**config.mk**
```make
export PLATFORM = asap7
export DESIGN_NAME = multicycle_control_unit_flat
export DESIGN_NICKNAME = d
export VERILOG_FILES = /design/src/rtl/multicycle_control_unit.sv /design/src/rtl/multicycle_control_unit_if.sv /design/src/flat_wrapper.sv
export SDC_FILE = /design/constraint.sdc
export NUM_CORES = 1
export LEC_CHECK = 0
export BUFFER_PORTS_ARGS = -buffer_cell BUFx2_ASAP7_75t_R
export CORE_ASPECT_RATIO = 1.1
export CORE_MARGIN = 2.5
export CORE_UTILIZATION = 35
export CORNER = TC
export DETAILED_ROUTE_END_ITERATION = 8
export HOLD_SLACK_MARGIN = 3.0
export SLEW_MARGIN = 5
export SYNTH_ARGS = -nofsm -noshare
export SYNTH_HDL_FRONTEND = slang
export SYNTH_SLANG_ARGS = --single-unit
```
**constraint.sdc**
```tcl
# times in ps, capacitances in fF
create_clock -name CLK -period 830 [get_ports CLK]
set_input_delay 0 -clock CLK [delete_from_list [all_inputs] [get_ports CLK]]
set_output_delay 0 -clock CLK [all_outputs]
set_load 2 [all_outputs]
```
**src/rtl/multicycle_control_unit.sv**
```systemverilog
// Sequenced control unit for the multicycle MIPS datapath: FETCH, DECODE,
// EXEC, MEM, WB with cache handshakes, optional watchdog, retired-instruction
// counter and sticky HALT/ERROR states.
package cpu_types_pkg;
  typedef enum logic [3:0] {
    ALU_SLL  = 4'd0,
    ALU_SRL  = 4'd1,
    ALU_ADD  = 4'd2,
    ALU_SUB  = 4'd3,
    ALU_AND  = 4'd4,
    ALU_OR   = 4'd5,
    ALU_XOR  = 4'd6,
    ALU_NOR  = 4'd7,
    ALU_SLT  = 4'd8,
    ALU_SLTU = 4'd9
  } aluop_t;
endpackage

module multicycle_control_unit #(
  parameter int          WORD_W  = 32,
  parameter int          REG_AW  = 5,
  parameter int unsigned TIMEOUT = 0,
  parameter int          CNT_W   = 32
) (
  input  logic                        CLK,
  input  logic                        nRST,
  multicycle_control_unit_if.master   bus
);
  import cpu_types_pkg::*;

  typedef enum logic [2:0] {
    S_FETCH  = 3'd0,
    S_DECODE = 3'd1,
    S_EXEC   = 3'd2,
    S_MEM    = 3'd3,
    S_WB     = 3'd4,
    S_HALT   = 3'd5,
    S_ERROR  = 3'd6
  } state_t;

  localparam logic [5:0] OP_RTYPE = 6'h00;
  localparam logic [5:0] OP_J     = 6'h02;
  localparam logic [5:0] OP_JAL   = 6'h03;
  localparam logic [5:0] OP_BEQ   = 6'h04;
  localparam logic [5:0] OP_BNE   = 6'h05;
  localparam logic [5:0] OP_ADDIU = 6'h09;
  localparam logic [5:0] OP_ORI   = 6'h0D;
  localparam logic [5:0] OP_LUI   = 6'h0F;
  localparam logic [5:0] OP_LW    = 6'h23;
  localparam logic [5:0] OP_SW    = 6'h2B;
  localparam logic [5:0] OP_HALT  = 6'h3F;

  localparam logic [5:0] FN_JR    = 6'h08;
  localparam logic [5:0] FN_ADDU  = 6'h21;
  localparam logic [5:0] FN_SUBU  = 6'h23;
  localparam logic [5:0] FN_AND   = 6'h24;
  localparam logic [5:0] FN_OR    = 6'h25;
  localparam logic [5:0] FN_SLT   = 6'h2A;

  // Last wait-count value still allowed without a hit (0 when watchdog is off).
  localparam logic [31:0] TO_LAST = (TIMEOUT > 0) ? 32'(TIMEOUT - 1) : 32'd0;

  state_t            state_q, state_d;
  logic [31:0]       wait_q, wait_d;
  logic [CNT_W-1:0]  icount_q, icount_d;
  logic              err_q, err_d;

  // Instruction fields and decode results
  logic [5:0]  opcode_s, funct_s;
  logic [4:0]  rt_s, rd_s;
  logic        dec_valid_s, is_rtype_s, is_jr_s, is_j_s, is_jal_s, is_halt_s;
  logic        is_beq_s, is_bne_s, is_lw_s, is_sw_s;
  aluop_t      dec_aluop_s;
  logic        dec_alusrc_s;
  logic [1:0]  dec_extop_s;
  logic        unused_instr_s;

  // Handshakes are ignored while reset is held so no strobe escapes
  logic        ihit_s, dhit_s, timeout_s;

  // Control outputs
  logic        iren_s, dren_s, dwen_s, irwen_s, pcwen_s, alusrc_s, regwen_s;
  logic [1:0]  pcsrc_s, extop_s, memtoreg_s;
  aluop_t      aluop_s;
  logic [REG_AW-1:0] wsel_s;

  assign opcode_s       = bus.instr[31:26];
  assign rt_s           = bus.instr[20:16];
  assign rd_s           = bus.instr[15:11];
  assign funct_s        = bus.instr[5:0];
  assign unused_instr_s = ^bus.instr;

  assign ihit_s    = bus.ihit & nRST;
  assign dhit_s    = bus.dhit & nRST;
  assign timeout_s = (TIMEOUT != 0) && (wait_q == TO_LAST);

  // Instruction decode: classify instr and pick its ALU controls
  always_comb begin
    dec_valid_s  = 1'b1;
    is_rtype_s   = 1'b0;
    is_jr_s      = 1'b0;
    is_j_s       = 1'b0;
    is_jal_s     = 1'b0;
    is_halt_s    = 1'b0;
    is_beq_s     = 1'b0;
    is_bne_s     = 1'b0;
    is_lw_s      = 1'b0;
    is_sw_s      = 1'b0;
    dec_aluop_s  = ALU_ADD;
    dec_alusrc_s = 1'b1;
    dec_extop_s  = 2'd1;
    case (opcode_s)
      OP_RTYPE: begin
        is_rtype_s   = 1'b1;
        dec_alusrc_s = 1'b0;
        case (funct_s)
          FN_ADDU: dec_aluop_s = ALU_ADD;
          FN_SUBU: dec_aluop_s = ALU_SUB;
          FN_AND:  dec_aluop_s = ALU_AND;
          FN_OR:   dec_aluop_s = ALU_OR;
          FN_SLT:  dec_aluop_s = ALU_SLT;
          FN_JR:   is_jr_s     = 1'b1;
          default: dec_valid_s = 1'b0;
        endcase
      end
      OP_J:     is_j_s    = 1'b1;
      OP_JAL:   is_jal_s  = 1'b1;
      OP_HALT:  is_halt_s = 1'b1;
      OP_BEQ: begin
        is_beq_s     = 1'b1;
        dec_aluop_s  = ALU_SUB;
        dec_alusrc_s = 1'b0;
      end
      OP_BNE: begin
        is_bne_s     = 1'b1;
        dec_aluop_s  = ALU_SUB;
        dec_alusrc_s = 1'b0;
      end
      OP_ADDIU: dec_aluop_s = ALU_ADD;
      OP_ORI: begin
        dec_aluop_s = ALU_OR;
        dec_extop_s = 2'd0;
      end
      OP_LUI: begin
        dec_aluop_s = ALU_ADD;
        dec_extop_s = 2'd2;
      end
      OP_LW:    is_lw_s = 1'b1;
      OP_SW:    is_sw_s = 1'b1;
      default:  dec_valid_s = 1'b0;
    endcase
  end

  // FSM next-state and per-state control strobes
  always_comb begin
    state_d    = state_q;
    iren_s     = 1'b0;
    dren_s     = 1'b0;
    dwen_s     = 1'b0;
    irwen_s    = 1'b0;
    pcwen_s    = 1'b0;
    pcsrc_s    = 2'd0;
    aluop_s    = ALU_ADD;
    alusrc_s   = 1'b0;
    extop_s    = 2'd0;
    regwen_s   = 1'b0;
    wsel_s     = '0;
    memtoreg_s = 2'd0;
    case (state_q)
      S_FETCH: begin
        iren_s = 1'b1;
        if (ihit_s) begin
          irwen_s = 1'b1;
          pcwen_s = 1'b1;
          pcsrc_s = 2'd0;
          state_d = S_DECODE;
        end else if (timeout_s) begin
          state_d = S_ERROR;
        end else begin
          state_d = S_FETCH;
        end
      end
      S_DECODE: begin
        if (!dec_valid_s) begin
          state_d = S_ERROR;
        end else if (is_halt_s) begin
          state_d = S_HALT;
        end else if (is_j_s) begin
          pcwen_s = 1'b1;
          pcsrc_s = 2'd2;
          state_d = S_FETCH;
        end else if (is_jal_s) begin
          pcwen_s    = 1'b1;
          pcsrc_s    = 2'd2;
          regwen_s   = 1'b1;
          wsel_s     = REG_AW'(5'd31);
          memtoreg_s = 2'd2;
          state_d    = S_FETCH;
        end else begin
          state_d = S_EXEC;
        end
      end
      S_EXEC: begin
        aluop_s  = dec_aluop_s;
        alusrc_s = dec_alusrc_s;
        extop_s  = dec_extop_s;
        if (is_beq_s) begin
          pcwen_s = bus.zero;
          pcsrc_s = 2'd1;
          state_d = S_FETCH;
        end else if (is_bne_s) begin
          pcwen_s = ~bus.zero;
          pcsrc_s = 2'd1;
          state_d = S_FETCH;
        end else if (is_jr_s) begin
          pcwen_s = 1'b1;
          pcsrc_s = 2'd3;
          state_d = S_FETCH;
        end else if (is_lw_s || is_sw_s) begin
          state_d = S_MEM;
        end else begin
          state_d = S_WB;
        end
      end
      S_MEM: begin
        // Address computation stays valid while the cache is busy
        aluop_s  = dec_aluop_s;
        alusrc_s = dec_alusrc_s;
        extop_s  = dec_extop_s;
        if (is_lw_s) begin
          dren_s = 1'b1;
          if (dhit_s) begin
            irwen_s = 1'b1;
            state_d = S_WB;
          end else if (timeout_s) begin
            state_d = S_ERROR;
          end else begin
            state_d = S_MEM;
          end
        end else if (is_sw_s) begin
          dwen_s = 1'b1;
          if (dhit_s) begin
            state_d = S_FETCH;
          end else if (timeout_s) begin
            state_d = S_ERROR;
          end else begin
            state_d = S_MEM;
          end
        end else begin
          state_d = S_ERROR;
        end
      end
      S_WB: begin
        // ALU result must still be valid for non-load writebacks
        aluop_s    = dec_aluop_s;
        alusrc_s   = dec_alusrc_s;
        extop_s    = dec_extop_s;
        regwen_s   = 1'b1;
        wsel_s     = is_rtype_s ? REG_AW'(rd_s) : REG_AW'(rt_s);
        memtoreg_s = is_lw_s ? 2'd1 : 2'd0;
        state_d    = S_FETCH;
      end
      S_HALT:  state_d = S_HALT;
      S_ERROR: state_d = S_ERROR;
      default: state_d = S_ERROR;
    endcase
  end

  // Watchdog wait counter, retired-instruction counter and sticky error
  always_comb begin
    wait_d   = 32'd0;
    icount_d = icount_q;
    err_d    = err_q | (state_d == S_ERROR);
    if (state_d != state_q) begin
      wait_d = 32'd0;
    end else if ((state_q == S_FETCH && !ihit_s) || (state_q == S_MEM && !dhit_s)) begin
      wait_d = wait_q + 32'd1;
    end else begin
      wait_d = 32'd0;
    end
    if (state_d == S_FETCH && (state_q == S_DECODE || state_q == S_EXEC ||
                               state_q == S_MEM || state_q == S_WB)) begin
      icount_d = icount_q + CNT_W'(1);
    end else begin
      icount_d = icount_q;
    end
  end

  // State and counter registers with asynchronous abort on reset
  always_ff @(posedge CLK or negedge nRST) begin
    if (!nRST) begin
      state_q  <= S_FETCH;
      wait_q   <= 32'd0;
      icount_q <= '0;
      err_q    <= 1'b0;
    end else begin
      state_q  <= state_d;
      wait_q   <= wait_d;
      icount_q <= icount_d;
      err_q    <= err_d;
    end
  end

  assign bus.iREN     = iren_s;
  assign bus.dREN     = dren_s;
  assign bus.dWEN     = dwen_s;
  assign bus.irWEN    = irwen_s;
  assign bus.pcWEN    = pcwen_s;
  assign bus.pcsrc    = pcsrc_s;
  assign bus.aluop    = aluop_s;
  assign bus.alusrc   = alusrc_s;
  assign bus.extop    = extop_s;
  assign bus.regWEN   = regwen_s;
  assign bus.wsel     = wsel_s;
  assign bus.memtoreg = memtoreg_s;
  assign bus.halt     = (state_q == S_HALT) || (state_q == S_ERROR);
  assign bus.err      = err_q;
  assign bus.state    = state_q;
  assign bus.icount   = icount_q;
endmodule

```
**src/rtl/multicycle_control_unit_if.sv**
```systemverilog
// Control-unit <-> datapath/cache bundle for the multicycle MIPS core.
// The master side is the control unit; the slave side is the datapath/caches.
// aluop carries the 4-bit cpu_types_pkg::aluop_t encoding.
interface multicycle_control_unit_if #(
  parameter int WORD_W = 32,
  parameter int REG_AW = 5,
  parameter int CNT_W  = 32
);
  logic [WORD_W-1:0] instr;
  logic              ihit;
  logic              dhit;
  logic              zero;
  logic              iREN;
  logic              dREN;
  logic              dWEN;
  logic              irWEN;
  logic              pcWEN;
  logic [1:0]        pcsrc;
  logic [3:0]        aluop;
  logic              alusrc;
  logic [1:0]        extop;
  logic              regWEN;
  logic [REG_AW-1:0] wsel;
  logic [1:0]        memtoreg;
  logic              halt;
  logic              err;
  logic [2:0]        state;
  logic [CNT_W-1:0]  icount;

  modport master (
    input  instr, ihit, dhit, zero,
    output iREN, dREN, dWEN, irWEN, pcWEN, pcsrc, aluop, alusrc, extop,
           regWEN, wsel, memtoreg, halt, err, state, icount
  );

  modport slave (
    output instr, ihit, dhit, zero,
    input  iREN, dREN, dWEN, irWEN, pcWEN, pcsrc, aluop, alusrc, extop,
           regWEN, wsel, memtoreg, halt, err, state, icount
  );
endinterface

```
**src/flat_wrapper.sv**
```systemverilog
// flat-port wrapper written by rule: the top's interface ports become plain ports
module multicycle_control_unit_flat import cpu_types_pkg::*;
#(
  parameter int          WORD_W  = 32,
  parameter int          REG_AW  = 5,
  parameter int unsigned TIMEOUT = 0,
  parameter int          CNT_W   = 32
)
  (CLK, nRST, bus_instr, bus_ihit, bus_dhit, bus_zero, bus_iREN, bus_dREN, bus_dWEN, bus_irWEN, bus_pcWEN, bus_pcsrc, bus_aluop, bus_alusrc, bus_extop, bus_regWEN, bus_wsel, bus_memtoreg, bus_halt, bus_err, bus_state, bus_icount);
  multicycle_control_unit_if #(.WORD_W(WORD_W), .REG_AW(REG_AW), .CNT_W(CNT_W)) bus_i ();
  input  logic CLK;
  input  logic nRST;
  input wire logic [$bits(bus_i.instr)-1:0] bus_instr;
  input wire logic [$bits(bus_i.ihit)-1:0] bus_ihit;
  input wire logic [$bits(bus_i.dhit)-1:0] bus_dhit;
  input wire logic [$bits(bus_i.zero)-1:0] bus_zero;
  output wire logic [$bits(bus_i.iREN)-1:0] bus_iREN;
  output wire logic [$bits(bus_i.dREN)-1:0] bus_dREN;
  output wire logic [$bits(bus_i.dWEN)-1:0] bus_dWEN;
  output wire logic [$bits(bus_i.irWEN)-1:0] bus_irWEN;
  output wire logic [$bits(bus_i.pcWEN)-1:0] bus_pcWEN;
  output wire logic [$bits(bus_i.pcsrc)-1:0] bus_pcsrc;
  output wire logic [$bits(bus_i.aluop)-1:0] bus_aluop;
  output wire logic [$bits(bus_i.alusrc)-1:0] bus_alusrc;
  output wire logic [$bits(bus_i.extop)-1:0] bus_extop;
  output wire logic [$bits(bus_i.regWEN)-1:0] bus_regWEN;
  output wire logic [$bits(bus_i.wsel)-1:0] bus_wsel;
  output wire logic [$bits(bus_i.memtoreg)-1:0] bus_memtoreg;
  output wire logic [$bits(bus_i.halt)-1:0] bus_halt;
  output wire logic [$bits(bus_i.err)-1:0] bus_err;
  output wire logic [$bits(bus_i.state)-1:0] bus_state;
  output wire logic [$bits(bus_i.icount)-1:0] bus_icount;
  assign bus_i.instr = bus_instr;
  assign bus_i.ihit = bus_ihit;
  assign bus_i.dhit = bus_dhit;
  assign bus_i.zero = bus_zero;
  assign bus_iREN = bus_i.iREN;
  assign bus_dREN = bus_i.dREN;
  assign bus_dWEN = bus_i.dWEN;
  assign bus_irWEN = bus_i.irWEN;
  assign bus_pcWEN = bus_i.pcWEN;
  assign bus_pcsrc = bus_i.pcsrc;
  assign bus_aluop = bus_i.aluop;
  assign bus_alusrc = bus_i.alusrc;
  assign bus_extop = bus_i.extop;
  assign bus_regWEN = bus_i.regWEN;
  assign bus_wsel = bus_i.wsel;
  assign bus_memtoreg = bus_i.memtoreg;
  assign bus_halt = bus_i.halt;
  assign bus_err = bus_i.err;
  assign bus_state = bus_i.state;
  assign bus_icount = bus_i.icount;
  multicycle_control_unit #(.WORD_W(WORD_W), .REG_AW(REG_AW), .TIMEOUT(TIMEOUT), .CNT_W(CNT_W)) u_core (.CLK(CLK), .nRST(nRST), .bus(bus_i));
endmodule
```
**asap7_excerpts/config.mk**
```make
# From asap7/config.mk (excerpt)
# The design's config.mk overrides what is set with ?=.
export DONT_USE_CELLS          = *x1p*_ASAP7* *xp*_ASAP7*
export DONT_USE_CELLS          += SDF* ICG*
export MIN_ROUTING_LAYER       ?= M2
export MIN_CLK_ROUTING_LAYER   ?= M4
export MAX_ROUTING_LAYER       ?= M7
```
**asap7_excerpts/tech.lef**
```lef
# From asap7/lef/asap7_tech_1x_201209.lef (excerpt)
LAYER M1
  TYPE ROUTING ;
  DIRECTION VERTICAL ;
  PITCH 0.036 ;
  WIDTH 0.018 ;
END M1
LAYER M2
  TYPE ROUTING ;
  DIRECTION HORIZONTAL ;
  WIDTH 0.018 ;
  PITCH 0.045 0.036 ;
END M2
LAYER M3
  TYPE ROUTING ;
  DIRECTION VERTICAL ;
  PITCH 0.036 ;
  WIDTH 0.018 ;
END M3
LAYER M4
  TYPE ROUTING ;
  DIRECTION HORIZONTAL ;
  PITCH 0.048 ;
  WIDTH 0.024 ;
END M4
LAYER M5
  TYPE ROUTING ;
  DIRECTION VERTICAL ;
  PITCH 0.048 ;
  WIDTH 0.024 ;
END M5
LAYER M6
  TYPE ROUTING ;
  DIRECTION HORIZONTAL ;
  PITCH 0.064 ;
  WIDTH 0.032 ;
END M6
LAYER M7
  TYPE ROUTING ;
  DIRECTION VERTICAL ;
  PITCH 0.064 ;
  WIDTH 0.032 ;
  TYPE ROUTING ;
  DIRECTION VERTICAL ;
END M7
# From asap7/lef/asap7sc7p5t_28_R_1x_220121a.lef (excerpt)
SITE asap7sc7p5t
  CLASS CORE ;
  SIZE 0.054 BY 0.270 ;
END asap7sc7p5t
```
**asap7_excerpts/setRC.tcl**
```tcl
# From asap7/setRC.tcl (excerpt)
# Resistance in kohm and capacitance in fF, per um of wire. Final timing uses extracted values instead.
set_layer_rc -layer M2 -resistance 4.62311E-02 -capacitance 1.84542E-01
set_layer_rc -layer M3 -resistance 3.63251E-02 -capacitance 1.53955E-01
set_layer_rc -layer M4 -resistance 2.03083E-02 -capacitance 1.89434E-01
set_layer_rc -layer M5 -resistance 1.93005E-02 -capacitance 1.71593E-01
set_layer_rc -layer M6 -resistance 1.18619E-02 -capacitance 1.76146E-01
set_layer_rc -layer M7 -resistance 1.25311E-02 -capacitance 1.47030E-01
set_wire_rc -signal -resistance 3.23151E-02 -capacitance 1.73323E-01
set_wire_rc -clock -resistance 5.13971E-02 -capacitance 1.44549E-01
```
**asap7_excerpts/cells.lib**
```liberty
/* Excerpt of the cell library that the flow read, with its values unchanged. Cells: for some kinds
   of gate, the type with the most instances after synthesis (run 1). Some cells of the worst setup
   path after layout (run 1) are included. Some of that path's arcs have their delay table, with
   only the index points near the path's slews and loads. Where several tables fit an arc's edges,
   the slowest sets its delay; tables that set no delay on this path are left out. The other tables
   are samples, cut to their first index points. Units and nominal conditions, the same in each
   file, are given once. Other cells, attributes and tables are omitted. */
/* asap7/lib/NLDM/asap7sc7p5t_AO_RVT_TT_nldm_211120.lib.gz */
library (asap7sc7p5t_AO_RVT_TT_nldm_211120) {
  delay_model : table_lookup;
  capacitive_load_unit (1,ff);
  leakage_power_unit : "1pW";
  time_unit : "1ps";
  voltage_unit : "1V";
  input_threshold_pct_fall : 50;
  input_threshold_pct_rise : 50;
  nom_temperature : 25;
  nom_voltage : 0.7;
  output_threshold_pct_fall : 50;
  output_threshold_pct_rise : 50;
  slew_lower_threshold_pct_fall : 10;
  slew_lower_threshold_pct_rise : 10;
  slew_upper_threshold_pct_fall : 90;
  slew_upper_threshold_pct_rise : 90;
  operating_conditions (PVT_0P7V_25C) {
    process : 1;
    temperature : 25;
    voltage : 0.7;
  }
  lu_table_template (delay_template_7x7_x1) {
    variable_1 : input_net_transition;
    variable_2 : total_output_net_capacitance;
  }
  cell (AO21x1_ASAP7_75t_R) {
    area : 0.08748;
    leakage_power () {
      value : 121.333;
    }
    pin (Y) {
      direction : output;
      function : "(A1 * A2) + (B)";
    }
    pin (A1) {
      direction : input;
      capacitance : 0.556025;
    }
    pin (A2) {
      direction : input;
      capacitance : 0.57002;
    }
    pin (B) {
      direction : input;
      capacitance : 0.570737;
    }
  }
  cell (AO32x1_ASAP7_75t_R) {
    area : 0.11664;
    pin (Y) {
      direction : output;
      function : "(A1 * A2 * A3) + (B1 * B2)";
      timing () {
        related_pin : "B1";
        timing_sense : positive_unate;
        timing_type : combinational;
        when : "(A1 * A2 * !A3 * B2)";
        cell_fall (delay_template_7x7_x1) {
          index_1 ("40, 80");
          index_2 ("23.04, 46.08");
          values ( \
            "114.661, 189.391", \
            "125.388, 200.053" \
          );
        }
      }
    }
    pin (A1) {
      direction : input;
      capacitance : 0.502399;
    }
    pin (A2) {
      direction : input;
      capacitance : 0.416872;
    }
    pin (A3) {
      direction : input;
      capacitance : 0.465327;
    }
    pin (B1) {
      direction : input;
      capacitance : 0.443051;
    }
    pin (B2) {
      direction : input;
      capacitance : 0.401133;
    }
  }
}
/* asap7/lib/NLDM/asap7sc7p5t_INVBUF_RVT_TT_nldm_220122.lib.gz */
library (asap7sc7p5t_INVBUF_RVT_TT_nldm_211120) {
  lu_table_template (delay_template_7x7_x1) {
    variable_1 : input_net_transition;
    variable_2 : total_output_net_capacitance;
  }
  cell (INVx1_ASAP7_75t_R) {
    area : 0.04374;
    leakage_power () {
      value : 51.1588;
    }
    pin (Y) {
      direction : output;
      function : "!A";
      timing () {
        related_pin : "A";
        timing_sense : negative_unate;
        timing_type : combinational;
        cell_rise (delay_template_7x7_x1) {
          index_1 ("20, 40, 80, 160");
          index_2 ("2.88, 5.76");
          values ( \
            "21.1646, 32.4575", \
            "28.2361, 39.9619", \
            "38.7407, 54.3196", \
            "53.061, 74.7708" \
          );
        }
      }
    }
    pin (A) {
      direction : input;
      capacitance : 0.619928;
    }
  }
}
/* asap7/lib/NLDM/asap7sc7p5t_SEQ_RVT_TT_nldm_220123.lib */
library (asap7sc7p5t_SEQ_RVT_TT_nldm_220123) {
  lu_table_template (delay_template_7x7) {
    variable_1 : input_net_transition;
    variable_2 : total_output_net_capacitance;
  }
  power_lut_template (passive_power_template_7x1) {
    variable_1 : input_transition_time;
  }
  cell (DFFASRHQNx1_ASAP7_75t_R) {
    area : 0.37908;
    leakage_power () {
      value : 288.555;
    }
    pin (QN) {
      direction : output;
      function : "IQN";
      timing () {
        related_pin : "CLK";
        timing_sense : non_unate;
        timing_type : rising_edge;
        cell_fall (delay_template_7x7) {
          index_1 ("20, 40");
          index_2 ("2.88, 5.76, 11.52, 23.04");
          values ( \
            "72.3062, 85.7377, 107.359, 146.133", \
            "77.9739, 91.4094, 113.046, 151.79" \
          );
        }
      }
    }
    pin (CLK) {
      direction : input;
      capacitance : 0.462899;
      internal_power () {
        when : "(!D * !RESETN * !SETN * !QN)";
        rise_power (passive_power_template_7x1) {
          index_1 ("5, 10, 20");
          values ( \
            "0.267014, 0.264108, 0.259228" \
          );
        }
      }
    }
    pin (D) {
      direction : input;
      capacitance : 0.561679;
    }
    pin (RESETN) {
      direction : input;
      capacitance : 0.73979;
    }
    pin (SETN) {
      direction : input;
      capacitance : 1.07945;
    }
    ff (IQN,IQNN) {
      clear : "!SETN";
      clocked_on : "CLK";
      next_state : "!D";
      preset : "!RESETN";
    }
  }
}
/* asap7/lib/NLDM/asap7sc7p5t_SIMPLE_RVT_TT_nldm_211120.lib.gz */
library (asap7sc7p5t_SIMPLE_RVT_TT_nldm_211120) {
  lu_table_template (delay_template_7x7_x1) {
    variable_1 : input_net_transition;
    variable_2 : total_output_net_capacitance;
  }
  cell (AND4x1_ASAP7_75t_R) {
    area : 0.10206;
    pin (Y) {
      direction : output;
      function : "(A * B * C * D)";
      timing () {
        related_pin : "D";
        timing_sense : positive_unate;
        timing_type : combinational;
        cell_rise (delay_template_7x7_x1) {
          index_1 ("10, 20");
          index_2 ("0.72, 1.44");
          values ( \
            "30.4969, 34.6569", \
            "32.0554, 36.2086" \
          );
        }
      }
    }
    pin (A) {
      direction : input;
      capacitance : 0.59462;
    }
    pin (B) {
      direction : input;
      capacitance : 0.552521;
    }
    pin (C) {
      direction : input;
      capacitance : 0.549304;
    }
    pin (D) {
      direction : input;
      capacitance : 0.567779;
    }
  }
  cell (OR4x1_ASAP7_75t_R) {
    area : 0.10206;
    leakage_power () {
      value : 88.8269;
    }
    pin (Y) {
      direction : output;
      function : "(A) + (B) + (C) + (D)";
    }
    pin (A) {
      direction : input;
      capacitance : 0.596175;
    }
    pin (B) {
      direction : input;
      capacitance : 0.551855;
    }
    pin (C) {
      direction : input;
      capacitance : 0.547777;
    }
    pin (D) {
      direction : input;
      capacitance : 0.567232;
    }
  }
  cell (OR5x1_ASAP7_75t_R) {
    area : 0.11664;
    pin (Y) {
      direction : output;
      function : "(A) + (B) + (C) + (D) + (E)";
      timing () {
        related_pin : "B";
        timing_sense : positive_unate;
        timing_type : combinational;
        cell_fall (delay_template_7x7_x1) {
          index_1 ("160, 320");
          index_2 ("0.72, 1.44, 2.88");
          values ( \
            "67.1004, 71.9537, 79.4567", \
            "84.306, 89.5504, 97.5761" \
          );
        }
      }
    }
    pin (A) {
      direction : input;
      capacitance : 0.516661;
    }
    pin (B) {
      direction : input;
      capacitance : 0.469667;
    }
    pin (C) {
      direction : input;
      capacitance : 0.468006;
    }
    pin (D) {
      direction : input;
      capacitance : 0.468636;
    }
    pin (E) {
      direction : input;
      capacitance : 0.505944;
    }
  }
  cell (XNOR2x1_ASAP7_75t_R) {
    area : 0.17496;
    leakage_power () {
      value : 232.348;
    }
    pin (Y) {
      direction : output;
      function : "(A * B) + (!A * !B)";
    }
    pin (A) {
      direction : input;
      capacitance : 1.51956;
    }
    pin (B) {
      direction : input;
      capacitance : 1.51635;
    }
  }
  cell (XNOR2x2_ASAP7_75t_R) {
    area : 0.16038;
    pin (Y) {
      direction : output;
      function : "(A * B) + (!A * !B)";
      timing () {
        related_pin : "B";
        timing_sense : negative_unate;
        timing_type : combinational;
        when : "!A";
        cell_rise (delay_template_7x7_x1) {
          index_1 ("20, 40");
          index_2 ("1.44, 2.88");
          values ( \
            "32.7222, 36.0274", \
            "37.669, 40.9712" \
          );
        }
      }
    }
    pin (A) {
      direction : input;
      capacitance : 0.972655;
    }
    pin (B) {
      direction : input;
      capacitance : 0.940348;
    }
  }
}
```
==> The excerpt's cells in the synthesized netlist (run 1) <==
{ "synth_cell_usage": {"columns": ["cell", "count", "area_um2"], "rows": [
  ["INVx1", 50, 2.187],
  ["DFFASRHQNx1", 36, 13.647],
  ["OR4x1", 28, 2.858],
  ["XNOR2x1", 25, 4.374],
  ["AO21x1", 19, 1.662],
  ["OR5x1", 12, 1.400],
  ["XNOR2x2", 7, 1.123],
  ["AND4x1", 5, 0.510],
  ["AO32x1", 1, 0.117],
  ["types not in the excerpt (20)", 110, 10.498],
  ["total", 293, 38.375]
]} }

==> Slew, load and delay along the final worst setup path (run 1) <==
With extracted wires. A load is pins plus wire; the timer also models wire resistance, so a delay can differ from the table's value at that load.
{ "layout_path_start": {"path_kind": "reg2reg", "launch_clk_at_ps": 52.3} }
{ "layout_path_arcs": {"columns": ["cell", "pins", "edge_in_out", "input_wire_delay_ps", "input_transition_ps", "fanout", "output_load_fF", "cell_delay_ps", "out_arrival_ps"], "rows": [
  ["DFFASRHQNx1", "CLK->QN", "rise->fall", 0.0, 34.2, 9, 6.23, 91.2, 143.5],
  ["INVx1", "A->Y", "fall->rise", 0.5, 61.4, 7, 5.19, 44.8, 188.8],
  ["OR5x1", "A->Y", "rise->rise", 0.3, 58.9, 1, 0.71, 29.7, 218.7],
  ["AND4x1", "D->Y", "rise->rise", 0.0, 13.0, 1, 1.00, 32.6, 251.3],
  ["AOI221x1", "C->Y", "rise->fall", 0.1, 18.0, 1, 0.63, 13.8, 265.2],
  ["AO32x1", "B1->Y", "fall->fall", 0.1, 40.9, 34, 25.40, 113.1, 378.4],
  ["OR5x1", "B->Y", "fall->fall", 16.8, 201.5, 1, 0.88, 72.6, 467.8],
  ["XNOR2x2", "B->Y", "fall->rise", 0.1, 20.6, 1, 0.59, 30.9, 498.7]
]} }
{ "layout_capture": {"t_arrival_ps": 498.8, "required_ps": 867.8, "path_slack_ps": 369.1} }

==> summary by stage, run 1 <==
Outcome
The run finished with clean final reports.

Cells and area
The number of nets at the end of the flow is 446. The repair_antennas step left the layout with diodes totalling 0. The final non-filler cell total is between 400 and 500. In the final layout, the share of cells above drive strength 1 is ~34%.

From synthesis to final layout, the design area changed by 24.88%.

Global route
The overall overflow remaining after global route is 0. Global routing used 4.673% of the available tracks across all layers. Entering global routing, the biggest net connects 39 pins.

The number of global-route vias before repair is about 2900. The global-route wire length before repair is approximately 1500 µm.

Routing
The post-detailed-route count of antenna-violating nets is 0. Dividing the detail-routed via count by the number of cells gives ~6.3. The number of iterations in the first detailed-routing pass is 4. The average detailed-routed wire length per instance is ~2.0 µm.

The wire length after detailed routing is between 900 and 1000 µm. After the first detailed-routing iteration, the DRC count stood at 98. The total DRC errors in the routed layout is 0.

The routed layout has between 3000 and 4000 vias. The length of routed M3 wiring is around 440 µm. The M4 wirelength from detailed routing is 114 µm. The total routed wire length on the M2 layer is roughly 330 µm.

Place
The HPWL after detailed placement is 748 µm. The count of buffers added on input and output ports is 85. Once placement completed, the tool counted placed cells totaling approximately 480. The last weighted congestion value of the routability-driven placer is between 0.5 and 0.6.

Power and ir drop
The leakage power is about 0.038 µW. For this design the ratio of total power to cell area is 3730 nW/µm². Across the VDD grid, the largest voltage drop is approximately 0.0014 V.

Critical path
STA classifies the critical path endpoint as a flip-flop. The highest fanout seen on the critical path is 34. The data arrival time of the critical path is 499 ps.

The startpoint class of the critical path is a flip-flop. STA puts the critical path data required time at a little under 900 ps. The startpoint-to-endpoint class of the critical path is reg2reg.

Clock network
Clock tree synthesis inserted a total of 5 buffers. The clock drives 36 sinks. The clock-pin slew on the worst setup and hold paths is around 34 ps. The clock tree from TritonCTS is done. The tree is rooted in a BUFx2. At the later pin of the worst-skew pair, clock insertion delay measures roughly 55 ps. The number of levels the H-tree was split into is 2. In this run the deepest clock path goes through 2 buffers.

Timing
The maximum clock skew at final layout is 5.626 ps. The slew of the pin with the lowest slew margin is 249.6 ps. The max-slew violation total from the final report is 0. The smallest clock period supported by the final layout is computed as between 400 and 500 ps. Setup violations remaining at the end of the flow were counted as 0. The aggregate negative setup slack is 0 ps.

Setup repair after global routing left no endpoint under its margin. In this run the tightest slew margin relative to its limit is between 20% and 30%. The fraction of the cycle the final worst path needs is a little under three fifths. The number of failing hold endpoints at the final stage is 0. The fmax is around 2200 MHz.

Yosys
The netlist uses 29 different library cells. The number of standard cells after synthesis is roughly 290. For this run, the number of Yosys warnings is 1.

The most used flip-flop cell after synthesis is DFFASRHQNx1. After synthesis, the share of flip-flops with an asynchronous set or reset is 100.0%. The post-synthesis average cell area is ~0.13 µm². The post-synthesis instance area is 38.38 µm². After synthesis the netlist holds a flip-flop and latch count of 36.

For this run, the register share of the synthesized area comes to between 30% and 40%.

Floorplanning
The floorplan step defined a die boundary enclosing about 240 µm². The initial utilization of the core area, before any placement, comes to approximately 37%. The placeable core region is 104.6 µm². The number of cell rows is 39. The height of the die is ~16 µm. The die extent in x is around 15 µm. The number of placed I/O pins is 96.

Run
The reported max-cap violation count is 0.

Worst hold path
In this run the worst hold path is classified as in2reg.
## worst max-delay path, stage by stage, from the launching register on
cell         delay [ps]
DFFASRHQNx1          91
INVx1                45
OR5x1                30
AND4x1               33
AOI221x1             14
AO32x1              113
OR5x1                73
XNOR2x2              31
## metal layers
layer,global-route usage (%),up-vias,share of wire [%]
M5,2.484,0,8.5
M1,-,1156,-
M3,8.549,165,46
M7,0,-,0
M4,3.115,66,12
M2,8.964,1698,34
M6,0,0,0
## synth_stat cells, drive strengths merged, types with 2 or more instances
cell       number  area, µm²
OR5            12      1.400
AND3           11     0.9623
NOR2            5     0.4374
AND2           12      1.050
NAND2           8     0.6998
OR3            29      2.552
BUF            17      1.604
AO21           19      1.662
AOI221          2     0.4082
OA211           3     0.3499
OR2             9     0.7873
AND4            5     0.5103
OA21            6     0.6124
DFFASRHQN      36      13.65
OR4            28      2.858
XNOR2          32      5.497
NOR3            2     0.3208
XOR2            2     0.3208
INV            50      2.187
## layout make-up
type / instances / area [µm²]
fill: 610 / 56.70
multi-input combinational: 189 / 20.89
sequential: 36 / 13.65
timing repair buffer: 91 / 6.648
tap: 78 / 2.274
inverter: 50 / 2.187
tie: 36 / 1.575
clock buffer: 7 / 0.6124
clock inverter: 1 / 0.08748
## sequential cells by signal (all words and copies together) (netlist names)
| name | cells |
|---|---|
| u_core.bus.err | 1 |
| u_core.bus.icount | 32 |
| u_core.bus.state | 3 |
## cell families after synthesis
| group | Yosys count | synth area share (%) |
|---|---|---|
| flip-flops | 36 | 35.56 |
| AND/OR/NAND/NOR | 122 | 30.47 |
| other | 1 | 0.1140 |
| buffers and inverters | 67 | 9.878 |
| AO/OA/AOI/OAI | 33 | 8.815 |
| XOR/XNOR | 34 | 15.16 |
## final timing paths
path	from	end	cells after the start	slack, ps
worst max-delay path	u_core.bus.state[2]	u_core.bus.icount[27]	7	369
worst min-delay path	bus_ihit	u_core.bus.state[0]	4	6
worst max register to register	u_core.bus.state[2]	u_core.bus.icount[27]	7	369
worst min register to register	u_core.bus.icount[31]	u_core.bus.icount[31]	2	64
max in group asynchronous	nRST	u_core.bus.icount[2]	6	745
min in group asynchronous	nRST	u_core.bus.icount[5]	5	17
## what timing repair did
action	CTS	global route
setup buffers	0	0
endpoints found under the hold margin	37	1
gates resized for setup	0	0
hold buffers	4	1
setup endpoints to repair	0	0
## cells in the final DEF, fill, tap and decap left out
master       Yosys  routed
OR4x1           28      28
BUFx2           10      96
TIEHIx1          1      36
NOR2x1           5       5
OA21x2           6       6
DFFASRHQNx1     36      36
OR3x2            1       1
AND5x1           1       1
AO32x1           1       1
NOR3x1           2       2
XOR2x2           2       2
INVx1           50      50
AND4x1           5       5
AND2x2          12      12
AO21x1          19      19
XNOR2x1         25      25
XNOR2x2          7       7
OR2x2            9       9
BUFx8            0       1
OA211x2          3       3
AND3x1          11      11
AOI221x1         2       2
BUFx3            2       1
OR5x1           12      12
INVx4            0       1
OAI21x1          1       1
AOI21x1          1       1
NAND2x1          8       8
OR3x1           28      28
## where the power goes
part	total [µW]	leakage [µW]	switching [µW]	internal, µW
Clock	30.0	0.000750	18.0	11.9
Combinational	98.4	0.0320	60.8	37.6
Sequential	50.4	0.00534	8.91	41.5
## metrics by stage
| stage | util, % | total power, µW | area [µm²] | worst slack, ps | hold WS, ps |
|---|---|---|---|---|---|
| 2_1_floorplan | - | 137.1 | 39.91 | 443.7 | -21.16 |
| 3_3_place_gp | 44.79 | 150.3 | 46.86 | 383.7 | 36.88 |
| 3_5_place_dp | 44.79 | 150.5 | 46.86 | 385.5 | 36.89 |
| 4_1_cts | 45.74 | 180.4 | 47.85 | 378.7 | 3.223 |
| 5_1_grt | 45.81 | 187.9 | 47.92 | 355.0 | 3.231 |
| 6_report | 45.81 | 178.8 | 47.92 | 369.1 | 6.107 |
Power figures use the tool's default switching activity.
==> run 2, diff against run 1 <==
--- a/config.mk
+++ b/config.mk
@@ -5,6 +5,7 @@
 export SDC_FILE = /design/constraint.sdc
 export NUM_CORES = 1
 export LEC_CHECK = 0
+export ABC_AREA = 1
 export BUFFER_PORTS_ARGS = -buffer_cell BUFx2_ASAP7_75t_R
 export CORE_ASPECT_RATIO = 1.1
 export CORE_MARGIN = 2.5
==> constraint.sdc (replaced) <==
# times in ps, capacitances in fF
create_clock -name CLK -period 420 [get_ports CLK]
set_input_delay 0 -clock CLK [delete_from_list [all_inputs] [get_ports CLK]]
set_output_delay 0 -clock CLK [all_outputs]
set_load 2 [all_outputs]
==> run 2 against run 1 <==
- fmax grew 26%
- sequential power rose by 84%
- largest power group unchanged
- synthesized area rose by 25%
- sequential share of layout area fell by 5.0 points
- via count is 14% higher
- final area increased by 21%
- non-clock buffer count up 3
- clock skew shrank 2.8 ps
- cell count rose by 20%
- synthesized cell count grew 27%
- global-route usage up 0.082 points
- critical path type unchanged
==> summary by stage, run 2 <==
Yosys
The fraction of synthesized cell area taken by the top area cell type came to 28.52% (was 35.56%). The most common cell in the synthesized netlist is OAI21x1 (was INVx1). Most frequent cells after synthesis: OAI21x1 (67), INVx1 (37), DFFASRHQNx1 (36) (was INVx1 (50), DFFASRHQNx1 (36), OR3x1 (28), OR4x1 (28), XNOR2x1 (25)). The post-synthesis instance area came to 47.85 µm² (was 38.38 µm²).

Largest cells by area after synthesis: DFFASRHQNx1 (29%), OAI21x1 (16%), XOR2x2 (9.7%), NOR2x1 (5.5%), AND3x1 (4.0%) (was DFFASRHQNx1 (36%), XNOR2x1 (11%), OR4x1 (7.4%), OR3x1 (6.4%), INVx1 (5.7%)). The post-synthesis average cell area is 0.1286 µm² (was 0.1310 µm²). The synthesis warning total came to 1 (unchanged). The cell type with the largest total area after synthesis is DFFASRHQNx1 (unchanged). The number of distinct standard cells referenced by the synthesized netlist was 40 (was 29). The number of standard cells after synthesis is 372 (was 293). The fraction of the yosys area taken by sequential cells is 28.52% (was 35.56%). The number of synthesized register bits is 36 (unchanged). The leading register cell type out of synthesis is DFFASRHQNx1 (unchanged). The async set-reset flop share out of synthesis is 100.0% (unchanged).

Global route
The aggregate global-route resource usage came to 4.755% (was 4.673%). The pin count of the biggest net entering global routing is 38 (was 39). The number of global-route vias before repair came to 3422 (was 2854). The overall overflow remaining after global route is 0 (unchanged).

The global-route wire length before repair came to 1721 µm (was 1468 µm).

Clock network
The maximum buffer depth of the clock tree is 2 (unchanged). The clock buffer count from CTS is 5 (unchanged). The latest clock arrival within the worst-skew pair is 55 ps (about the same). The total clock sinks is 36 (unchanged). The clock-pin slew on the worst setup and hold paths was 22 ps (was 34 ps). The clock tree from TritonCTS is done (unchanged). The post-CTS setup repair buffer count was 0 (unchanged). The number of levels the H-tree was split into was 2 (unchanged). The library cell used as clock root buffer is BUFx4 (was BUFx2).

Critical path
The highest cell delay on the worst timing path is 88 ps (was 113 ps). The startpoint-to-endpoint class of the critical path is reg2reg (unchanged). The critical path capture point is u_core.bus.icount[25] (was u_core.bus.icount[27]). The slowest cell on the critical path is DFFASRHQNx1 (was AO32x1). The total stage count of the critical path is 12 (was 7). The cell depth of the worst flop-to-flop path is 12 (was 7). The number of buffers and inverters on the critical path is 4 (was 1). The data arrival time of the critical path is 403 ps (was 499 ps). The cell class contributing the biggest share of worst-path delay is simple AND/OR/NAND/NOR gates (unchanged).

The register-to-register setup slack is 53 ps (was 369 ps). The destination of the worst register-to-register timing path is u_core.bus.icount[25] (was u_core.bus.icount[27]). The required time reported for the critical path endpoint is 456 ps (was 868 ps).

The kind of end point of the critical path is a flip-flop (unchanged). CP Cell Sequence: INVx3 -> OR3x1 -> INVx2 -> NAND2x1 -> NOR2x1 -> NAND2x1 -> INVx1 -> AOI21x1 -> NAND2x2 -> BUFx6f -> OAI21x1 -> OAI21x1 (was INVx1 -> OR5x1 -> AND4x1 -> AOI221x1 -> AO32x1 -> OR5x1 -> XNOR2x2). The startpoint class of the critical path is a flip-flop (unchanged). The highest fanout seen on the critical path was 13 (was 34). The worst setup path startpoint is u_core.bus.state[1] (was u_core.bus.state[2]). The startpoint of the worst register-to-register path is u_core.bus.state[1] (was u_core.bus.state[2]).

Routing
The average detailed-routed wire length per instance is 1.898 µm (was 1.971 µm). The detailed-route via count came to 3526 (was 3085). The iteration-0 DRC count of the detailed router is 68 (was 98). The total DRC errors in the routed layout was 0 (unchanged). The M4 wirelength from detailed routing came to 144 µm (was 114 µm). The wire length after detailed routing is 1112 µm (was 962 µm). The number of iterations in the first detailed-routing pass is 4 (unchanged). The length of routed M3 wiring is 519 µm (was 440 µm).

The total routed wire length on the M2 layer came to 398 µm (was 326 µm). The post-detailed-route count of antenna-violating nets is 0 (unchanged). The via count normalized by instance count is 6.017 (was 6.322).

Worst hold path
The path category of the worst min-delay check is in2async (was in2reg).

Timing
Unrepaired setup endpoints after global routing: false (unchanged). The slew of the pin with the lowest slew margin was 139.9 ps (was 249.6 ps). The final setup violation count is 0 (unchanged). The aggregate negative setup slack is 0 ps (unchanged). The max-slew violation total from the final report came to 0 (unchanged). The hold slack came to 10.20 ps (was 6.107 ps). The number of failing hold endpoints at the final stage is 0 (unchanged). The fmax is 2728 MHz (was 2170 MHz). The fraction of the cycle the final worst path needs is 87.27% (was 55.53%). The maximum clock skew at final layout was 2.850 ps (was 5.626 ps).

The relative max-transition margin is 56.28% (was 22.00%). The shortest period the worst path allows is 366.5 ps (was 460.9 ps).

Floorplanning
The die extent in x is 16.15 µm (was 14.98 µm). The number of placed I/O pins is 96 (unchanged). The die outline area is 278.8 µm² (was 239.4 µm²).

The placeable core region is 131.5 µm² (was 104.6 µm²). The initial standard-cell utilization of the core is 36.39% (was 36.68%). The height of the die is 17.26 µm (was 15.98 µm). The number of cell rows is 44 (was 39).

Power and ir drop
The total power of the final layout is 444.3 µW (was 178.8 µW). The leakage power is 0.04992 µW (was 0.03806 µW). The total power divided by cell area is 7649 nW/µm² (was 3730 nW/µm²). The peak supply drop is 0.003359 V (was 0.001355 V).

Cells and area
The utilization of the core after routing was 44.17% (was 45.81%). The number of filler cells placed in the layout is 734 (was 610). The fraction of layout instances using a drive strength above 1 was 38.96% (was 33.90%).

The post-route cell area is 58.09 µm² (was 47.92 µm²). The number of flip-flops in the largest register is 32 (unchanged). The number of nets at the end of the flow is 534 (was 446). The growth of design area from synthesis to finish is 21.39% (was 24.88%). The most common library cell in the layout ignoring fill and taps is BUFx2 (unchanged). The antenna diode count is 0 (unchanged).

Commonest non-fill, non-tap cells in the layout: BUFx2 (90), OAI21x1 (67), INVx1 (37) (was BUFx2 (96), INVx1 (50), DFFASRHQNx1 (36), TIEHIx1 (36)).

Place
The last weighted congestion value of the routability-driven placer is 0.4945 (was 0.5449). The post-placement cell area is 57.04 µm² (was 46.86 µm²). The HPWL after detailed placement is 903.9 µm (was 748 µm). The number of buffers added on ports came to 85 (unchanged).

Outcome
Result of the run: complete, no violations (unchanged).

Run
The reported max-cap violation count came to 0 (unchanged).
-- run 2: cell types whose count changed in the layout (fill, tap and decap cells not counted), moves of 13 or more --
cell,delta
NOR2x1,+25
INVx1,-13
INVx2,+27
NAND2x1,+14
OAI21x1,+66
OR3x1,-16
OR4x1,-25
XOR2x2,+27
XNOR2x1,-25
-- run 2: report_power, final --
part           leakage, µW  switching [µW]  total (µW)  internal (µW)
logic               0.0437             196         284           88.1
registers          0.00527            14.8        92.8           78.0
clock network     0.000972            33.3        67.4           34.1
total               0.0499             244         444            200
-- run 2: cell type report --
class	count	area [µm²]	share of cell area, %
Multi-Input combinational cell	255	28.75	49.50
Sequential cell	36	13.65	23.49
Timing Repair Buffer	94	7.115	12.25
Inverter	69	3.601	6.200
Tap cell	88	2.566	4.418
Tie cell	36	1.575	2.711
Clock buffer	8	0.8311	1.431
-- run 2: worst min-delay path by stage --
stage	cells past startpoint	to	start	slack [ps]
after floorplan	0	u_core.bus.err	nRST	-21
after global placement	2	u_core.bus.icount[28]	nRST	49
after detailed placement	2	u_core.bus.icount[28]	nRST	49
after CTS	6	u_core.bus.state[1]	bus_dhit	12
after global routing	4	u_core.bus.icount[21]	nRST	11
final	4	u_core.bus.icount[29]	nRST	10
-- run 2: kinds of logic (layout without fill, tap and decap cells) --
group           count (synthesis)  in the layout  share of synthesized area, %
other cells                     1             36                       0.09141
buf+inv                        80            171                         11.30
compound gates                 95             95                         22.12
xor+xnor                       31             31                         10.42
simple gates                  129            129                         27.54
flops                          36             36                         28.52
-- run 2: routing by layer --
layer	track usage [%]	part of all wire, %	up-vias
M1	-	-	1415
M2	9.117	36	1888
M3	9.307	47	166
M4	3.350	13	55
M5	1.454	4.4	2
M6	0	0	0
M7	0	0	-
-- run 2: tightest hold or removal path, stage by stage --
cell	delay (ps)
BUFx2	13
BUFx2	21
BUFx2	20
BUFx3	48
-- run 2: through the flow --
step / setup slack (ps) / std cells
floorplan: 102.6 / 407
global placement: 58.27 / 575
detailed placement: 57.27 / 575
CTS: 55.85 / 586
global route: 39.59 / 586
finish: 53.47 / 586
-- run 2: what timing repair did --
| action | CTS | global route |
|---|---|---|
| endpoints found under the hold margin | 37 | 0 |
| resized for setup | 0 | 0 |
| setup endpoints to repair | 0 | 0 |
| hold buffers | 3 | 0 |
==> run 3, diff against run 2 <==
--- a/config.mk
+++ b/config.mk
@@ -7,12 +7,15 @@
 export LEC_CHECK = 0
 export ABC_AREA = 1
 export BUFFER_PORTS_ARGS = -buffer_cell BUFx2_ASAP7_75t_R
+export CELL_PAD_IN_SITES_DETAIL_PLACEMENT = 0
+export CELL_PAD_IN_SITES_GLOBAL_PLACEMENT = 1
 export CORE_ASPECT_RATIO = 1.1
 export CORE_MARGIN = 2.5
 export CORE_UTILIZATION = 35
 export CORNER = TC
 export DETAILED_ROUTE_END_ITERATION = 8
 export HOLD_SLACK_MARGIN = 3.0
+export PLACE_DENSITY_LB_ADDON = 0.1
 export SLEW_MARGIN = 5
 export SYNTH_ARGS = -nofsm -noshare
 export SYNTH_HDL_FRONTEND = slang
==> run 3 against run 2 <==
- fmax is essentially flat
- clock skew up 0.089 ps
- die area did not move
- sequential power shrank 0.6%
- sequential share of layout area about the same
- critical endpoint is now u_core.bus.icount[15]
==> summary by stage, run 3 (synthesis results as in run 2) <==
Critical path
The register-to-register setup slack is 54 ps (was 53 ps). By instance count, the cell type seen most on the critical path is OAI21x1. The startpoint of the worst register-to-register path is u_core.bus.state[1] (unchanged). The required time reported for the critical path endpoint is 457 ps (was 456 ps). The cell depth of the worst flop-to-flop path is 9 (was 12). The total stage count of the critical path is 9 (was 12).

The kind of end point of the critical path is a flip-flop (unchanged). The startpoint class of the critical path is a flip-flop (unchanged). The slowest cell on the critical path is DFFASRHQNx1 (unchanged). The number of buffers and inverters on the critical path is 2 (was 4). The startpoint-to-endpoint class of the critical path is reg2reg (unchanged).

The cell class contributing the biggest share of worst-path delay is buffers and inverters (was simple AND/OR/NAND/NOR gates). The data arrival time of the critical path is 403 ps (about the same). The destination of the worst register-to-register timing path is u_core.bus.icount[15] (was u_core.bus.icount[25]). CP Cell Sequence: INVx3 -> AND3x4 -> NAND2x2 -> OAI21x1 -> AOI211x1 -> NAND3x2 -> BUFx3 -> OAI21x1 -> OAI21x1 (was INVx3 -> OR3x1 -> INVx2 -> NAND2x1 -> NOR2x1 -> NAND2x1 -> INVx1 -> AOI21x1 -> NAND2x2 -> BUFx6f -> OAI21x1 -> OAI21x1). The highest fanout seen on the critical path came to 31 (was 13). The highest cell delay on the worst timing path is 89 ps (was 88 ps).

Place
The number of buffers added on ports is 85 (unchanged). The post-placement cell area is 57.01 µm² (was 57.04 µm²). The last weighted congestion value of the routability-driven placer was 0.5119 (was 0.4945). The worst setup slack after placement is 61.55 ps (was 57.27 ps).

The HPWL after detailed placement is 938.8 µm (was 903.9 µm).

Timing
The final setup violation count was 0 (unchanged). The relative max-transition margin is 54.31% (was 56.28%). The fmax is 2731 MHz (was 2728 MHz).

The slew of the pin with the lowest slew margin is 146.2 ps (was 139.9 ps). The maximum clock skew at final layout is 2.938 ps (was 2.850 ps). The max-slew violation total from the final report is 0 (unchanged).

The hold slack is 12.44 ps (was 10.20 ps). The final critical-path setup slack came to 53.77 ps (was 53.47 ps). The shortest period the worst path allows was 366.2 ps (was 366.5 ps).

Unrepaired setup endpoints after global routing: false (unchanged). The number of failing hold endpoints at the final stage was 0 (unchanged). The fraction of the cycle the final worst path needs came to 87.20% (was 87.27%). The aggregate negative setup slack is 0 ps (unchanged).

Cells and area
The most common library cell in the layout ignoring fill and taps is BUFx2 (unchanged). Commonest non-fill, non-tap cells in the layout: BUFx2 (90), OAI21x1 (67), INVx1 (37) (unchanged). The number of flip-flops in the largest register is 32 (unchanged). The fraction of layout instances using a drive strength above 1 is 39.08% (was 38.96%). The antenna diode count is 0 (unchanged). The number of filler cells placed in the layout is 776 (was 734).

The post-route cell area came to 58.06 µm² (was 58.09 µm²). The growth of design area from synthesis to finish is 21.33% (was 21.39%). The number of nets at the end of the flow is 535 (was 534).

Worst hold path
The worst hold path terminates at u_core.bus.state[1]. The path category of the worst min-delay check is in2reg (was in2async). The start point of the worst min-delay path is bus_dhit. The number of stages on the worst hold path is 6.

Power and ir drop
The leakage power was 0.04979 µW (was 0.04992 µW). The peak supply drop is 0.002812 V (was 0.003359 V). The total power divided by cell area is 7662 nW/µm² (was 7649 nW/µm²).

Routing
The post-detailed-route count of antenna-violating nets is 0 (unchanged). The average detailed-routed wire length per instance was 1.964 µm (was 1.898 µm). The iteration-0 DRC count of the detailed router is 62 (was 68). The total DRC errors in the routed layout is 0 (unchanged). The wire length after detailed routing was 1153 µm (was 1112 µm).

The number of iterations in the first detailed-routing pass was 4 (unchanged). The via count normalized by instance count is 6.085 (was 6.017). The detailed-route via count is 3572 (was 3526).

Clock network
The clock-pin slew on the worst setup and hold paths is 21 ps (was 22 ps). The total clock sinks is 36 (unchanged). The post-CTS setup repair buffer count came to 0 (unchanged).

The clock tree from TritonCTS was done (unchanged). The latest clock arrival within the worst-skew pair was 56 ps (was 55 ps). The maximum buffer depth of the clock tree was 2 (unchanged).

The library cell used as clock root buffer is BUFx4 (unchanged). The number of levels the H-tree was split into is 2 (unchanged). The clock buffer count from CTS is 5 (unchanged).

Floorplanning
The height of the die is 17.26 µm (unchanged). The initial standard-cell utilization of the core was 36.39% (unchanged). The die outline area was 278.8 µm² (unchanged). The number of cell rows is 44 (unchanged). The number of placed I/O pins is 96 (unchanged).

The die extent in x is 16.15 µm (unchanged). The placeable core region is 131.5 µm² (unchanged).

Global route
The number of global-route vias before repair is 3545 (was 3422). The overall overflow remaining after global route is 0 (unchanged). The global-route wire length before repair is 1784 µm (was 1721 µm).

The aggregate global-route resource usage is 4.960% (was 4.755%). The pin count of the biggest net entering global routing is 38 (unchanged).

Run
The reported max-cap violation count is 0 (unchanged).

Outcome
Result of the run: complete, no violations (unchanged).
## run 3: cell types whose count changed in the layout (fill, tap and decap cells not counted)
cell,delta
BUFx3,+3
BUFx6f,-2
## run 3: metal layers
layer | share of wire, % | global-route usage [%] | wire length [µm] | vias up
M7 | 0 | 0 | 0 | -
M6 | 0 | 0 | 0 | 0
M5 | 5.6 | 2.019 | 65 | 0
M4 | 12 | 3.253 | 137 | 48
M3 | 48 | 10.02 | 556 | 158
M2 | 34 | 8.909 | 394 | 1950
M1 | - | - | - | 1416
## run 3: report_power, final
group	internal (µW)	switching [µW]
Clock	34.1	34.4
Combinational	87.3	197
Sequential	77.9	14.3
Total	199	245
## run 3: metrics by stage
step           total power [µW]  util [%]  instances
4_1_cts                   453.0     44.15        587
6_report                  444.9     44.15        587
2_1_floorplan             368.1         -        407
3_5_place_dp              383.8     43.35        576
5_1_grt                   466.9     44.15        587
3_3_place_gp              384.3     43.35        576
## run 3: area by class of cell
class	instances	area, µm²	area share [%]
Inverter	69	3.601	6.203
Multi-Input combinational cell	255	28.75	49.52
Sequential cell	36	13.65	23.51
Timing Repair Buffer	95	7.086	12.20
Tap cell	88	2.566	4.420
Clock buffer	8	0.8311	1.431
Tie cell	36	1.575	2.712
## run 3: timing repair
action,4_1_cts,5_1_grt
hold endpoints to repair,37,0
resized for setup,0,0
hold buffers,3,0
## run 3: worst reg2reg max path: cells and delay by family, from the launching register on
| family | cells | stage delay, ps |
|---|---|---|
| buffers and inverters | 2 | 96 |
| AO/OA/AOI/OAI | 4 | 88 |
| flip-flops | 1 | 89 |
| AND/OR/NAND/NOR | 3 | 76 |
## run 3: worst max-delay path by stage
stage | end | start | slack (ps)
finish | u_core.bus.icount[15] | u_core.bus.state[1] | 54
global route | u_core.bus.icount[15] | u_core.bus.state[1] | 40
CTS | u_core.bus.icount[15] | u_core.bus.state[1] | 62
detailed placement | u_core.bus.icount[16] | u_core.bus.state[1] | 62
global placement | u_core.bus.icount[16] | u_core.bus.state[1] | 61
floorplan | u_core.bus.icount[31] | u_core.bus.icount[0] | 103
